==> config.mk <==
export PLATFORM = asap7
export DESIGN_NAME = sram_port_ctrl
export DESIGN_NICKNAME = d
export VERILOG_FILES = /design/src/rtl/sram_port_ctrl_pkg.sv /design/src/rtl/sram_port_ctrl_resp_fifo.sv /design/src/rtl/sram_port_ctrl.sv
export SDC_FILE = /design/constraint.sdc
export NUM_CORES = 1
export LEC_CHECK = 0
export BUFFER_PORTS_ARGS = -buffer_cell BUFx2_ASAP7_75t_R
export CAP_MARGIN = 5
export CELL_PAD_IN_SITES_DETAIL_PLACEMENT = 1
export CELL_PAD_IN_SITES_GLOBAL_PLACEMENT = 2
export CORE_UTILIZATION = 30
export CORNER = BC
export DETAILED_ROUTE_END_ITERATION = 10
export GPL_TIMING_DRIVEN = 0
export PLACE_DENSITY = 0.82
export SKIP_LAST_GASP = 1
export SLEW_MARGIN = 30
export SYNTH_ARGS = -nofsm -noshare
export SYNTH_HDL_FRONTEND = slang
export SYNTH_SLANG_ARGS = --single-unit
==> constraint.sdc <==
# times in ps, capacitances in fF
create_clock -name clock -period 170 [get_ports clock]
set_input_delay 34 -clock clock [delete_from_list [all_inputs] [get_ports clock]]
set_output_delay 34 -clock clock [all_outputs]
set_load 2 [all_outputs]
==> src/rtl/sram_port_ctrl_pkg.sv <==
`default_nettype none
// ============================================================================
// Module      : sram_port_ctrl_pkg
// Description : Shared widths, response-buffer geometry and controller state
//               encoding for the SRAM port controller and its response FIFO.
// Revision    : 1.0 - initial release
// ============================================================================
package sram_port_ctrl_pkg;

    // Default geometry: 256 words of 24 bits, two 12-bit write segments.
    localparam int ADDR_W     = 8;
    localparam int DATA_W     = 24;
    localparam int MASK_W     = 2;

    // Response buffering: four entries, 2-bit wrapping pointers, occupancy 0..4.
    localparam int RESP_DEPTH = 4;
    localparam int RESP_PTR_W = 2;
    localparam int RESP_OCC_W = 3;

    // Credit limit expressed at the width of the credit sum.
    localparam logic [RESP_OCC_W:0] RESP_CREDITS = (RESP_OCC_W + 1)'(RESP_DEPTH);

    typedef enum logic [0:0] {
        INIT = 1'b0,
        RUN  = 1'b1
    } state_t;

    // Reads already committed to the response path: buffered entries plus the
    // read whose data is on its way back from the SRAM this cycle.
    function automatic logic [RESP_OCC_W:0] credits_used(
        input logic [RESP_OCC_W-1:0] occ,
        input logic                  inflight
    );
        return {1'b0, occ} + {{RESP_OCC_W{1'b0}}, inflight};
    endfunction

endpackage
`default_nettype wire

==> src/rtl/sram_port_ctrl_resp_fifo.sv <==
`default_nettype none
// ============================================================================
// Module      : sram_port_ctrl_resp_fifo
// Description : Four-entry response FIFO for read data returning from the
//               SRAM. Push and pop may occur in the same cycle. The producer
//               guarantees no push when full; the consumer pops only when
//               not empty.
// Ports       : clock, reset (async, active-high)
//               push/push_data - write one entry
//               pop/pop_data   - head entry, removed when pop is high
//               occ            - number of stored entries (0..4)
//               empty          - occ == 0
// Revision    : 1.0 - initial release
// ============================================================================
module sram_port_ctrl_resp_fifo #(
    parameter int WIDTH = 24
) (
    input  logic                                   clock,
    input  logic                                   reset,
    input  logic                                   push,
    input  logic [WIDTH-1:0]                       push_data,
    input  logic                                   pop,
    output logic [WIDTH-1:0]                       pop_data,
    output logic [sram_port_ctrl_pkg::RESP_OCC_W-1:0] occ,
    output logic                                   empty
);
    import sram_port_ctrl_pkg::*;

    localparam logic [RESP_PTR_W-1:0] c_ptr_step = RESP_PTR_W'(1);
    localparam logic [RESP_OCC_W-1:0] c_occ_step = RESP_OCC_W'(1);

    logic [WIDTH-1:0]      r_mem [RESP_DEPTH];
    logic [RESP_PTR_W-1:0] r_wr_ptr;
    logic [RESP_PTR_W-1:0] r_rd_ptr;
    logic [RESP_OCC_W-1:0] r_occ;

    // Storage carries no reset: an entry is only observed after being pushed.
    always_ff @(posedge clock) begin
        if (push) begin
            r_mem[r_wr_ptr] <= push_data;
        end
    end

    always_ff @(posedge clock or posedge reset) begin
        if (reset) begin
            r_wr_ptr <= '0;
            r_rd_ptr <= '0;
            r_occ    <= '0;
        end else begin
            if (push) begin
                r_wr_ptr <= r_wr_ptr + c_ptr_step;
            end
            if (pop) begin
                r_rd_ptr <= r_rd_ptr + c_ptr_step;
            end
            // Simultaneous push and pop leaves the occupancy unchanged.
            case ({push, pop})
                2'b10:   r_occ <= r_occ + c_occ_step;
                2'b01:   r_occ <= r_occ - c_occ_step;
                default: r_occ <= r_occ;
            endcase
        end
    end

    assign pop_data = r_mem[r_rd_ptr];
    assign occ      = r_occ;
    assign empty    = (r_occ == '0);

endmodule
`default_nettype wire

==> src/rtl/sram_port_ctrl.sv <==
`default_nettype none
// ============================================================================
// Module      : sram_port_ctrl
// Description : Initiator for a single-port, 1-cycle read latency SRAM with
//               segment write masks. Accepted requests are driven straight
//               onto the SRAM pins in the same cycle; read data is captured
//               into a 4-entry response FIFO one cycle after issue and
//               returned in order. Requests are throttled by a credit rule
//               (buffered + in-flight reads < 4) so the FIFO never overflows.
// Config      : SRAM_PORT_CTRL_INIT_EN - when defined, the controller starts
//               in INIT and zeroes every word (one per cycle) before
//               accepting requests. When undefined it starts in RUN.
// Ports       : clock, reset (async, active-high)
//               req_valid/req_ready, req_write, req_addr, req_wmask,
//               req_wdata                       - request channel
//               resp_valid/resp_ready, resp_rdata - read response channel
//               sram_en, sram_wmode, sram_addr, sram_wmask, sram_wdata,
//               sram_rdata                      - SRAM macro interface
//               init_done                       - requests may be accepted
// Revision    : 1.0 - initial release
// ============================================================================
module sram_port_ctrl #(
    parameter int ADDR_W = sram_port_ctrl_pkg::ADDR_W,
    parameter int DATA_W = sram_port_ctrl_pkg::DATA_W,
    parameter int MASK_W = sram_port_ctrl_pkg::MASK_W
) (
    input  logic              clock,
    input  logic              reset,
    // request channel
    input  logic              req_valid,
    output logic              req_ready,
    input  logic              req_write,
    input  logic [ADDR_W-1:0] req_addr,
    input  logic [MASK_W-1:0] req_wmask,
    input  logic [DATA_W-1:0] req_wdata,
    // response channel
    output logic              resp_valid,
    input  logic              resp_ready,
    output logic [DATA_W-1:0] resp_rdata,
    // SRAM interface
    output logic              sram_en,
    output logic              sram_wmode,
    output logic [ADDR_W-1:0] sram_addr,
    output logic [MASK_W-1:0] sram_wmask,
    output logic [DATA_W-1:0] sram_wdata,
    input  logic [DATA_W-1:0] sram_rdata,
    // status
    output logic              init_done
);
    import sram_port_ctrl_pkg::*;

    state_t                w_state;
    logic                  w_init_wr;
    logic [ADDR_W-1:0]     w_init_addr;
    logic                  w_accept;
    logic                  w_rd_accept;
    logic                  r_inflight;
    logic [RESP_OCC_W-1:0] w_occ;
    logic                  w_empty;
    logic                  w_pop;

`ifdef SRAM_PORT_CTRL_INIT_EN
    localparam logic [ADDR_W-1:0] c_last_addr = '1;
    localparam logic [ADDR_W-1:0] c_cnt_step  = ADDR_W'(1);

    state_t            r_state;
    state_t            w_state_nxt;
    logic [ADDR_W-1:0] r_init_cnt;
    logic [ADDR_W-1:0] w_init_cnt_nxt;

    always_ff @(posedge clock or posedge reset) begin
        if (reset) begin
            r_state    <= INIT;
            r_init_cnt <= '0;
        end else begin
            r_state    <= w_state_nxt;
            r_init_cnt <= w_init_cnt_nxt;
        end
    end

    always_comb begin
        w_state_nxt    = r_state;
        w_init_cnt_nxt = r_init_cnt;
        w_init_wr      = 1'b0;
        case (r_state)
            INIT: begin
                // The state register already holds INIT while reset is high;
                // keep the SRAM idle until reset is released.
                w_init_wr      = !reset;
                w_init_cnt_nxt = r_init_cnt + c_cnt_step;
                if (r_init_cnt == c_last_addr) begin
                    w_state_nxt = RUN;
                end
            end
            default: begin
                w_state_nxt = RUN;
            end
        endcase
    end

    assign w_state     = r_state;
    assign w_init_addr = r_init_cnt;
`else
    assign w_state     = RUN;
    assign w_init_wr   = 1'b0;
    assign w_init_addr = '0;
`endif

    // Ready depends only on state and committed reads, never on the request.
    assign req_ready   = (w_state == RUN) && (credits_used(w_occ, r_inflight) < RESP_CREDITS);
    assign w_accept    = req_valid && req_ready;
    assign w_rd_accept = w_accept && !req_write;
    assign init_done   = (w_state == RUN);

    // SRAM pins: initialisation writes take priority (no request can be
    // accepted in INIT), otherwise the request payload passes straight through.
    always_comb begin
        sram_en = w_init_wr || w_accept;
        if (w_init_wr) begin
            sram_wmode = 1'b1;
            sram_addr  = w_init_addr;
            sram_wmask = '1;
            sram_wdata = '0;
        end else begin
            sram_wmode = req_write;
            sram_addr  = req_addr;
            sram_wmask = req_wmask;
            sram_wdata = req_wdata;
        end
    end

    // Marks the cycle in which the SRAM presents data for last cycle's read.
    always_ff @(posedge clock or posedge reset) begin
        if (reset) begin
            r_inflight <= 1'b0;
        end else begin
            r_inflight <= w_rd_accept;
        end
    end

    assign resp_valid = !w_empty;
    assign w_pop      = resp_valid && resp_ready;

    sram_port_ctrl_resp_fifo #(
        .WIDTH     (DATA_W)
    ) u_resp_fifo (
        .clock     (clock),
        .reset     (reset),
        .push      (r_inflight),
        .push_data (sram_rdata),
        .pop       (w_pop),
        .pop_data  (resp_rdata),
        .occ       (w_occ),
        .empty     (w_empty)
    );

endmodule
`default_nettype wire

==> flow_results.org, run 1 <==
** Layout
- After the last flow step, the layout net total stands at 851.
- Relative to the synthesized area, the layout overhead comes to 20.0%.
- The filler cells instantiated in the layout total 1634.
- The library cell used most frequently in the layout, excluding fill and tap cells, is BUFx2_ASAP7_75t_R.
- 0 antenna diodes ended up in the layout.
- Share of final-layout standard cells stronger than drive strength 1 :: 42.9%
- The top cell types in the final layout, fill and taps aside, are BUFx2_ASAP7_75t_R (164), INVx1_ASAP7_75t_R (105), DFFHQNx1_ASAP7_75t_R (96).

** Floorplanning
- From bottom edge to top edge, the die measures 18.1 um.
- The floorplan step defined a core boundary enclosing 255 um^2.
- Die ar. :: 327 um^2
- Once the floorplan was initialized, standard cells occupied 30.4% of the core.
- In this run the horizontal extent of the chip is 18.1 um.
- The floorplan has 59 rows.
- For this design the top-level I/O count stands at 126.

** STA
- Setup violations, final :: 27
- The number of endpoints with negative hold slack in the final report was 0.
- The max-slew violation count is 0.
- Setup_tns :: -1635 ps
- At the pin with the least slew margin, the transition time is 52.0 ps.
- Setup repair after global routing could not meet its margin everywhere.
- Achievable frequency :: 4.19 GHz
- Setup clock skew after layout :: 3.67 ps
- After layout, the minimum clock period comes to 239 ps.
- Once routing completed, OpenROAD measured the worst setup slack at -68.6 ps.
- In this run the tightest slew margin relative to its limit is 83.8%.
- Post-route fraction of the period consumed by the critical path :: 140%

** Synthesis
- Of the total synthesized cell area, the portion taken by AND, OR, NAND and NOR gates is 20.5%.
- Counting flops and latches in the post-synthesis netlist gives 104.
- Cell variety after synth :: 33
- Xor and xnor area share after synthesis :: 1.03%
- Post-synthesis compound-gate area fraction :: 22.0%
- Synthesis produced 646 cells.
- Among all flip-flop cells after synthesis, the most frequent one is DFFHQNx1_ASAP7_75t_R.
- Fraction of registers with async set or reset after synthesis :: 7.69%
- Share of synthesized cell area in full adder, half adder and majority cells :: 0%
- After synthesis, the mean cell area works out to 0.120 um^2.
- Register area share after synthesis :: 39.9%
- By area, the combinational part of the netlist is dominated by compound AO/OA/AOI/OAI gates.
- Summing every instance area after synthesis gives 77.7 um^2.
- Syn. warnings :: 1

** Clocking
- Clock-pin slew was measured on the worst setup and hold paths at 24 ps.
- Number of buffers added by the clock tree synthesis step :: 9
- TritonCTS clock tree :: done
- The longest clock path from root to sink contains 2 buffers.
- Max H-tree Level :: 3
- Counting every sink on the clock net gives 104.
- Root Driver :: BUFx4_ASAP7_75t_R
- Clock latency at the later pin of the worst-skew pair :: 51 ps

** Drt
- After detailed routing, the number of vias per cell comes to 6.55.
- Via count :: 5967
- Detailed-route wire length per cell :: 2.23 um
- The routed design has 2030 um of wire.
- In this run, the number of DRC markers left after iteration 0 of detailed routing was 90.
- The first detailed-routing pass ran for 2 iterations.
- Remaining DRCs :: 0
- The count of nets left with antenna violations once routing finished came out at 0.

** Setup path
- The worst register-to-register path begins at r_inflight.
- Type of the worst setup path :: register to output port
- For flop-to-flop paths, the worst setup slack is 5 ps.
- Maximum fanout along the worst path :: 10
- Critical Path Source Type :: register
- In this run the critical register-to-register path is captured at u_resp_fifo.r_mem[2][17].
- In this run the worst setup path begins at u_resp_fifo.r_rd_ptr[0].
- STA puts the critical path data arrival time at 205 ps.
- Endpoint kind of the worst setup timing path :: output port
- For the worst flop-to-flop path, the logic depth is 5.
- Critical path data required time :: 136 ps

** Hold path
- The worst hold path terminates at r_inflight.
- The path class of the tightest hold or removal check is input pin to register.
- The startpoint identified for the worst hold timing path is req_write.
- The worst hold path passes through 4 cells.

** Power
- For this design the static power due to leakage is 0.0544 uW.
- Maximum VDD drop :: 0.0173 V
- Power density cells :: 60200 nW/um^2

** GRT
- Number of global-route vias before repair :: 5847
- Total Routing Usage GR :: 7.49%
- Global routing finished with a remaining overflow of 0.
- The first global-routing pass estimated 3040 um of wire.
- Maximum number of pins on one net before global-route repair :: 18

** Status
- Violated checks :: setup timing
- The flow ran to the end, but the final reports show violations.

** Place
- OpenSTA, run right after detailed placement, puts the worst setup slack at -24.2 ps.
- Global placement routability congestion :: 0.553
- Input and output buffers added on the ports amount to 89.
- The HPWL after detailed placement is 1420 um.

** Job
- Max-cap violation count :: 0
worst max-delay path by stage:
stage / depth (start not counted) / end / slack [ps]
after floorplan: 5 / resp_rdata[1] / 7
after global placement: 6 / resp_rdata[13] / -24
after detailed placement: 6 / resp_rdata[13] / -24
after CTS: 6 / resp_rdata[11] / -69
after global routing: 6 / resp_rdata[2] / -78
final: 6 / resp_rdata[11] / -69
cell usage after synthesis (2+ instances only):
cell type,count,area [um^2]
BUFx4f_ASAP7_75t_R,3,0.350
INVx1_ASAP7_75t_R,105,4.59
NOR2x1_ASAP7_75t_R,50,4.37
OR3x1_ASAP7_75t_R,3,0.262
NAND2x1_ASAP7_75t_R,26,2.27
XNOR2x2_ASAP7_75t_R,4,0.642
AND3x1_ASAP7_75t_R,29,2.54
BUFx2_ASAP7_75t_R,55,4.01
INVx4_ASAP7_75t_R,2,0.175
OR4x1_ASAP7_75t_R,24,2.45
AND2x2_ASAP7_75t_R,5,0.437
DFFASRHQNx1_ASAP7_75t_R,8,3.03
OA211x2_ASAP7_75t_R,24,2.80
BUFx3_ASAP7_75t_R,15,1.31
AND4x1_ASAP7_75t_R,25,2.55
DFFHQNx1_ASAP7_75t_R,96,28.0
OA21x2_ASAP7_75t_R,24,2.45
AO21x1_ASAP7_75t_R,75,6.56
BUFx6f_ASAP7_75t_R,14,2.04
AO21x2_ASAP7_75t_R,46,4.69
registers in the layout, summed over array words and instances, names as in the netlist:
signal	flops
u_resp_fifo.r_mem	96
u_resp_fifo.occ	3
u_resp_fifo.r_rd_ptr	2
u_resp_fifo.r_wr_ptr	2
r_inflight	1
power by group:
| group | switching (uW) | total, uW | internal [uW] |
|---|---|---|---|
| clock | 341 | 569 | 228 |
| sequential | 282 | 2010 | 1730 |
| combinational | 1440 | 3030 | 1590 |
routing by layer:
metal	track usage, %	vias to the layer above	wire length [um]
M1	-	2352	-
M2	17.5	3232	861
M3	14.8	304	949
M4	2.36	79	154
M5	1.87	0	65
M6	0	0	0
M7	0	-	0
layout make-up:
class,instances,area [um^2],share of cell area [%]
repair buffers,126,9.49,10.2
tie cells,9,0.394,0.422
well taps,118,3.44,3.69
plain buffers,85,8.30,8.90
flip-flops and latches,104,31.0,33.3
clock inverters,5,0.452,0.485
inverters,107,4.77,5.11
multi-input cells,346,34.0,36.5
clock buffers,11,1.39,1.49
stage by stage:
stage / total power [uW] / hold WS (ps) / instances / area [um^2] / utilization, %
floorplan: 4330 / 31.3 / 654 / 78.0 / -
global placement: 4920 / 44.7 / 861 / 87.9 / 34.4
detailed placement: 4940 / 45.1 / 861 / 87.9 / 34.4
CTS: 5660 / 1.11 / 911 / 93.5 / 36.6
global route: 5810 / 6.86 / 911 / 93.2 / 36.5
finish: 5610 / 8.87 / 911 / 93.2 / 36.5
critical path, stage by stage, from the launching register on:
cell and delay (ps):
DFFASRHQNx1_ASAP7_75t_R 45, BUFx6f_ASAP7_75t_R 18, BUFx6f_ASAP7_75t_R 19, NAND2x1_ASAP7_75t_R 7
OA211x2_ASAP7_75t_R 25, AO21x1_ASAP7_75t_R 18, BUFx2_ASAP7_75t_R 16
cells by family after synthesis:
kind of cell / after synthesis
flops: 104
simple gates: 168
compound gates: 173
other cells: 1
xor+xnor: 5
buf+inv: 195
what timing repair did:
item	4_1_cts	5_1_grt
endpoints found under the hold margin	33	2
gates cloned	0	0
hold buffers	26	1
setup buffers	8	2
endpoints found under the setup margin	27	110
gates resized for setup	29	2
pin swaps	2	3
(Power assumes the default switching activity.)
==> run 2, diff against run 1 <==
--- a/config.mk
+++ b/config.mk
@@ -9,11 +9,11 @@
 export CAP_MARGIN = 5
 export CELL_PAD_IN_SITES_DETAIL_PLACEMENT = 1
 export CELL_PAD_IN_SITES_GLOBAL_PLACEMENT = 2
-export CORE_UTILIZATION = 30
+export CORE_UTILIZATION = 35
 export CORNER = BC
 export DETAILED_ROUTE_END_ITERATION = 10
 export GPL_TIMING_DRIVEN = 0
-export PLACE_DENSITY = 0.82
+export PLACE_DENSITY = 0.93
 export SKIP_LAST_GASP = 1
 export SLEW_MARGIN = 30
 export SYNTH_ARGS = -nofsm -noshare
==> run 2 against run 1 <==
  * The run still ends with setup timing unresolved
  * Count of clock-buffer cells in the layout unchanged
  * Worst setup slack improved by 0.64 ps
  * First-iteration DRC count increased by 47%
  * Via count is 1.3% higher
  * Register-to-register slack worse by 7 ps
  * Highest routed layer unchanged
==> flow_results.org, run 2 (synthesized netlist as in run 1, its figures left out) <==
** Status
- Outcome :: finished with violations
- The checks that failed: setup timing.

** STA
- The worst slew margin relative to its limit was 83.7% (about the same).
- The max-slew violation count came to 0 (unchanged).
- The number of endpoints with negative hold slack in the final report came to 0 (unchanged).
- The highest achievable clock rate came to 4.20 GHz (+0.27%).
- Setup repair after global routing could not meet its margin everywhere.
- The setup slack of the critical path after layout was -68.0 ps (+0.643 ps).
- Worst hold-check slack :: 3.21 ps (-5.67 ps)
- Transition time of the tightest slew-check pin :: 52.0 ps (+0.0406 ps)
- The final sum of negative setup slack was -1676 ps (-41.5 ps).
- The post-route clock period utilization came to 140% (-0.38 points).
- The final worst clock skew came to 3.61 ps (-0.0597 ps).
- Setup violations, final :: 33 (+22%)
- The clock period minus worst slack is 238 ps (-0.643 ps).

** Place
- Cell total after placement :: 851 (-1.2%)
- IO buf count :: 89 (unchanged)
- Instance area after placement :: 87.7 um^2 (-0.33%)
- The routability-driven placement congestion ratio came to 0.549 (-0.85%).
- The final HPWL from detailed placement was 1400 um (-1.4%).

** Setup path
- Arrival time reported for the critical path endpoint :: 204 ps (about the same)
- Critical Path Source Type :: register
- Endpoint kind of the worst setup timing path :: output port
- The endpoint required time on the critical path was 136 ps (about the same).
- The critical path is of the register to output port type.
- The maximum fanout count along the critical path came to 10 (unchanged).

** Drt
- Aggregate routed wire length :: 2020 um (-0.34%)
- The total via count after detailed routing came to 6045 (+1.3%).
- Remaining DRCs :: 0 (unchanged)
- The detailed-routing iteration count for the pre-antenna-repair pass came to 3 (+1).
- The number of DRC markers in iteration 0 came to 132 (+47%).
- Via count normalized by instance count :: 6.69 (+2.2%)
- The average wire per standard cell came to 2.24 um (+0.54%).
- Post-route ant nets :: 0 (unchanged)

** Clocking
- TritonCTS clock tree :: done
- Number of buffers added by the clock tree synthesis step :: 9 (unchanged)
- The cell sitting at the root of the clock tree is a BUFx4_ASAP7_75t_R.
- The depth of the CTS H-tree came to 3 (unchanged).
- The number of buffers on the longest clock path is 2 (unchanged).
- Clock edge transition at the registers on the reported setup and hold paths :: 24 ps (about the same)
- The CTS sink count is 104 (unchanged).
- The clock latency on the worst-skew pair was 51 ps (about the same).

** Floorplanning
- The die span in x was 16.9 um (-6.6%).
- The placeable core region is 217 um^2 (-15%).
- The initial cell density of the core came to 35.9% (+5.5 points).
- The number of rows created at floorplan was 54 (-8.5%).
- The die outline area was 285 um^2 (-13%).
- I/O Pins :: 126 (unchanged)
- The die span in y came to 16.9 um (-6.6%).

** GRT
- Wire length of the first global-routing pass :: 3030 um (-0.16%)
- Maximum number of pins on one net before global-route repair :: 18 (unchanged)
- The aggregate global-route resource usage is 8.58% (+1.1 points).
- The number of global-route vias before repair is 5925 (+1.3%).
- The total global routing overflow was 0 (unchanged).

** Layout
- Sequential Area :: 31.0 um^2 (unchanged)
- Filler-free cell count of the finished design :: 903 (-0.88%)
- The ratio of cells with drive above 1 in the final layout is 43.0% (+0.14 points).
- The area occupied by multi-input gates came to 34.0 um^2 (unchanged).
- Number of fill cells :: 1465 (-10%)
- Leaving out fill and tap cells, the most frequent cell in the layout is BUFx2_ASAP7_75t_R.
- The final instance area was 93.5 um^2 (+0.33%).
- Flip-flop count of the largest register, all copies and words added :: 96 (unchanged)
- The area growth from synthesis to layout is 20.4%.
- Diodes inserted :: 0 (unchanged)
- The net count reported at finish came to 853 (+0.24%).
- Counting flops per register, the top entry is u_resp_fifo.r_mem.
- The top cell types in the final layout, fill and taps aside, are BUFx2_ASAP7_75t_R (163), INVx1_ASAP7_75t_R (105), DFFHQNx1_ASAP7_75t_R (96).

** Power
- Sum of internal, switching and leakage power :: 5600 uW (-0.14%)
- Maximum VDD drop :: 0.0128 V (-26%)
- The power density over cell area was 59900 nW/um^2 (-0.47%).
- Leakage power :: 0.0550 uW (+1.0%)

** Job
- The total of max-cap violations came to 0 (unchanged).

** Hold path
- The min-delay analysis places its worst path in the category input pin to register.
==> run 2: layout make-up <==
class,instances,area share [%]
multi-input combinational,346,36.3
sequential,104,33.2
timing repair buffer,127,10.4
buffer,86,9.23
inverter,107,5.11
tap,108,3.37
clock buffer,11,1.23
clock inverter,5,0.717
tie,9,0.421
==> run 2: critical path, stage by stage, from the launching register on <==
cell,delay (ps)
DFFASRHQNx1_ASAP7_75t_R,45
BUFx6f_ASAP7_75t_R,20
BUFx12f_ASAP7_75t_R,18
BUFx12f_ASAP7_75t_R,16
AO21x1_ASAP7_75t_R,15
AO21x2_ASAP7_75t_R,17
BUFx2_ASAP7_75t_R,15
==> run 2: worst paths after layout <==
path	end	startpoint	slack, ps	depth (start not counted)
hold reg to reg	u_resp_fifo.r_mem[0][1]	u_resp_fifo.r_mem[0][1]	46	2
min in group asynchronous	r_inflight	reset	12	4
hold / removal	r_inflight	req_valid	3	3
max in group asynchronous	u_resp_fifo.r_rd_ptr[1]	reset	145	4
setup reg to reg	u_resp_fifo.r_mem[1][10]	r_inflight	-2	6
setup / recovery	resp_rdata[23]	u_resp_fifo.r_rd_ptr[0]	-68	6
==> run 2: through the flow <==
| step | setup slack [ps] | utilization (%) |
|---|---|---|
| after detailed placement | -21.8 | 40.5 |
| after CTS | -68.4 | 43.0 |
| after global routing | -75.9 | 43.2 |
| final | -68.0 | 43.2 |
| after global placement | -21.7 | 40.5 |
| after floorplan | 7.02 | - |
==> run 2: timing repair <==
item	4_1_cts	5_1_grt
hold buffers	27	0
endpoints found under the setup margin	27	110
setup buffers	5	6
gates cloned	0	0
gates resized for setup	28	11
hold endpoints to repair	33	0
pin swaps	2	4
==> run 2: power breakdown <==
| group | internal, uW | total (uW) | switching [uW] | leakage [uW] |
|---|---|---|---|---|
| clock network | 178 | 520 | 342 | 0.00121 |
| registers | 1730 | 2010 | 282 | 0.0157 |
| logic | 1620 | 3080 | 1450 | 0.0381 |
==> run 2: per-layer routing <==
layer	wire [um]	global-route usage, %
M5	69	2.34
M3	951	17.2
M2	831	19.5
M7	0	0
M6	0	0
M4	172	2.75
==> run 3, diff against run 2 <==
--- a/config.mk
+++ b/config.mk
@@ -12,7 +12,7 @@
 export CORE_UTILIZATION = 35
 export CORNER = BC
 export DETAILED_ROUTE_END_ITERATION = 10
-export GPL_TIMING_DRIVEN = 0
+export GPL_TIMING_DRIVEN = 1
 export PLACE_DENSITY = 0.93
 export SKIP_LAST_GASP = 1
 export SLEW_MARGIN = 30
==> run 3 against run 2 <==
  * Power rose by 1.6%
  * Maximum frequency is 1.4% lower
  * Critical endpoint is now resp_rdata[5]
  * Flip-flop and latch count stayed put
  * Sequential share of layout area is 2.1 points higher
  * Via count down 7.7%
  * The run still ends with setup timing unresolved
  * Non-clock buffer count decreased by 88
==> flow_results.org, run 3 (synthesized netlist as in run 1, its figures left out) <==
** STA
- The final worst clock skew is 3.00 ps (-0.615 ps).
- Setup repair after global routing missed its margin :: yes
- Number of pins exceeding their max-slew limit in the final report :: 0 (unchanged)
- Post-route fraction of the period consumed by the critical path :: 142% (+2.0 points)
- The clock period minus worst slack is 241 ps (+3.38 ps).
- The transition at the pin with the smallest max-transition slack is 99.4 ps (+47.3 ps).
- Slew Limit Headroom :: 68.9% (-15 points)
- Number of hold-slack violations in the final timing report :: 0 (unchanged)
- Achievable frequency :: 4.14 GHz (-1.4%)
- Setup violations, final :: 27 (-18%)
- Worst setup margin :: -71.3 ps (-3.38 ps)

** Floorplanning
- The number of ports placed on the die boundary came to 126 (unchanged).
- The die span in y came to 16.9 um (unchanged).
- Core box area :: 217 um^2 (unchanged)
- Die ar. :: 285 um^2 (unchanged)
- Std cell rows :: 54 (unchanged)
- Initial core utilization :: 35.9% (unchanged)
- The die span in x is 16.9 um (unchanged).

** Layout
- The number of inserted diodes is 0 (unchanged).
- Relative to the synthesized area, the layout overhead comes to 13.2%.
- Number of fill cells :: 1345 (-8.2%)
- Filler-free cell count of the finished design :: 816 (-9.6%)
- Nets :: 766 (-10%)
- Share of final-layout standard cells stronger than drive strength 1 :: 36.3% (-6.7 points)
- The utilization after layout is 40.6% (-2.6 points).
- Commonest non-fill, non-tap cell in the layout :: INVx1_ASAP7_75t_R
- Register with the most flip-flops :: u_resp_fifo.r_mem
- The flip-flop count of the largest register after layout came to 96 (unchanged).
- Commonest cells after routing, fill and taps aside :: INVx1_ASAP7_75t_R (105), DFFHQNx1_ASAP7_75t_R (96), AO21x1_ASAP7_75t_R (75)
- The final instance area came to 87.9 um^2 (-6.0%).

** Setup path
- R2R Path Start :: u_resp_fifo.r_wr_ptr[1]
- The worst endpoint data arrival time is 207 ps (+3 ps).
- Tracing the worst setup path back leads to its startpoint at u_resp_fifo.r_rd_ptr[0].
- The setup path with the least slack is of type register to output port.
- Maximum fanout along the worst path :: 7 (-3)
- STA classifies the critical path endpoint as an output port.
- The worst reg-to-reg path cell count was 3 (-3).
- STA classifies the critical path startpoint as a register.
- The endpoint required time on the critical path came to 136 ps (about the same).

** Clocking
- The clock latency on the worst-skew pair was 51 ps (about the same).
- The number of clock buffers inserted by TritonCTS is 9 (unchanged).
- Total number of clock tree sinks :: 104 (unchanged)
- Clock edge transition at the registers on the reported setup and hold paths :: 22 ps (about the same)
- Root Driver :: BUFx4_ASAP7_75t_R
- The depth of the CTS H-tree is 3 (unchanged).
- TritonCTS clock tree :: done
- The number of buffers on the longest clock path came to 2 (unchanged).

** Place
- The count of placed standard cells including taps was 764 (-10%).
- Global placement routability congestion :: 0.540 (-1.6%)
- The post-placement cell area was 80.8 um^2 (-7.8%).
- The count of buffers inserted at the top-level ports came to 56 (-37%).
- DP Wirelength :: 1150 um (-18%)

** GRT
- The largest net degree at the start of global routing came to 52 (+34).
- Global-route congestion overflow total :: 0 (unchanged)
- The number of global-route vias before repair is 5570 (-6.0%).
- Total Routing Usage GR :: 7.44% (-1.1 points)
- The wire length of the first global-routing pass came to 2720 um (-10%).

** Drt
- The M3 wire length came to 889 um (-6.5%).
- Via count :: 5578 (-7.7%)
- Aggregate routed wire length :: 1750 um (-14%)
- Wire length on M2 :: 676 um (-19%)
- The detailed-routing iteration count for the pre-antenna-repair pass was 4 (+1).
- The sum of M4 wire segment lengths after detailed routing came to 129 um (-25%).
- The average wire per standard cell was 2.14 um (-4.4%).
- The number of design rule violations left after detail routing came to 0 (unchanged).
- Via count normalized by instance count :: 6.84 (+2.1%)
- Post-route ant nets :: 0 (unchanged)
- The number of DRC markers in iteration 0 came to 76 (-42%).

** Power
- Maximum VDD drop :: 0.0140 V (+9.5%)
- Power density cells :: 64800 nW/um^2 (+8.1%)
- Sum of internal, switching and leakage power :: 5700 uW (+1.6%)
- The static leakage came to 0.0512 uW (-6.9%).

** Status
- The run finished, with violations left.
- The final reports fail on setup timing.

** Hold path
- The tightest min-delay check is of the input pin to async pin type.

** Job
- Max-cap violation count :: 0 (unchanged)
run 3: changes by cell type in the layout (fill, tap and decap cells not counted), sizes merged:
cell / change
NAND2: +1
INV: -2
BUF: -86
run 3: worst max-delay path, cell delays in order (launching register included):
cell and delay (ps):
DFFASRHQNx1_ASAP7_75t_R 51, BUFx6f_ASAP7_75t_R 20, BUFx12f_ASAP7_75t_R 17, NAND2x1_ASAP7_75t_R 6
OA211x2_ASAP7_75t_R 25, AO21x1_ASAP7_75t_R 17, BUFx3_ASAP7_75t_R 15
run 3: power by group:
group / internal (uW) / switching, uW
logic: 1590 / 1380
registers: 1730 / 291
clock network: 374 / 334
total: 3690 / 2000
run 3: timing repair:
action / CTS / global route
cloned: 2 / 2
setup endpoints to repair: 27 / 112
endpoints found under the hold margin: 33 / 0
pin swaps: 2 / 7
hold buffers: 26 / 0
gates resized for setup: 20 / 19
setup buffers: 6 / 1
run 3: through the flow:
step                setup TNS, ps  setup WS [ps]  hold slack [ps]
floorplan                       0           7.02             31.3
global placement             -219          -13.0             44.8
detailed placement           -263          -14.5             44.4
CTS                         -2016          -71.8            0.814
global route                -1951          -79.9            0.285
finish                      -1724          -71.3             1.84
run 3: cell type report:
type / count / area [um^2] / share of cell area (%)
repair buffers: 125 / 11.6 / 13.2
inverters: 107 / 4.77 / 5.42
flip-flops and latches: 104 / 31.0 / 35.3
well taps: 108 / 3.15 / 3.58
multi-input cells: 347 / 34.2 / 39.0
clock buffers: 13 / 2.26 / 2.57
tie cells: 9 / 0.394 / 0.448
clock inverters: 3 / 0.467 / 0.531
run 3: worst paths after layout:
path                                           endpoint  slack [ps]
worst max-delay path                      resp_rdata[5]         -71
worst min-delay path                 u_resp_fifo.occ[2]           2
worst max register to register  u_resp_fifo.r_mem[0][8]           6
worst min register to register  u_resp_fifo.r_mem[0][0]          46
max in group asynchronous       u_resp_fifo.r_rd_ptr[0]         156
min in group clock                           r_inflight           5
run 3: per-layer routing:
metal,track usage (%),up-vias,share of wire [%]
M7,0,-,0
M6,0.155,0,0.057
M5,1.76,12,3.0
M4,2.39,100,7.4
M3,15.7,238,51
M2,16.1,3045,39
M1,-,2183,-
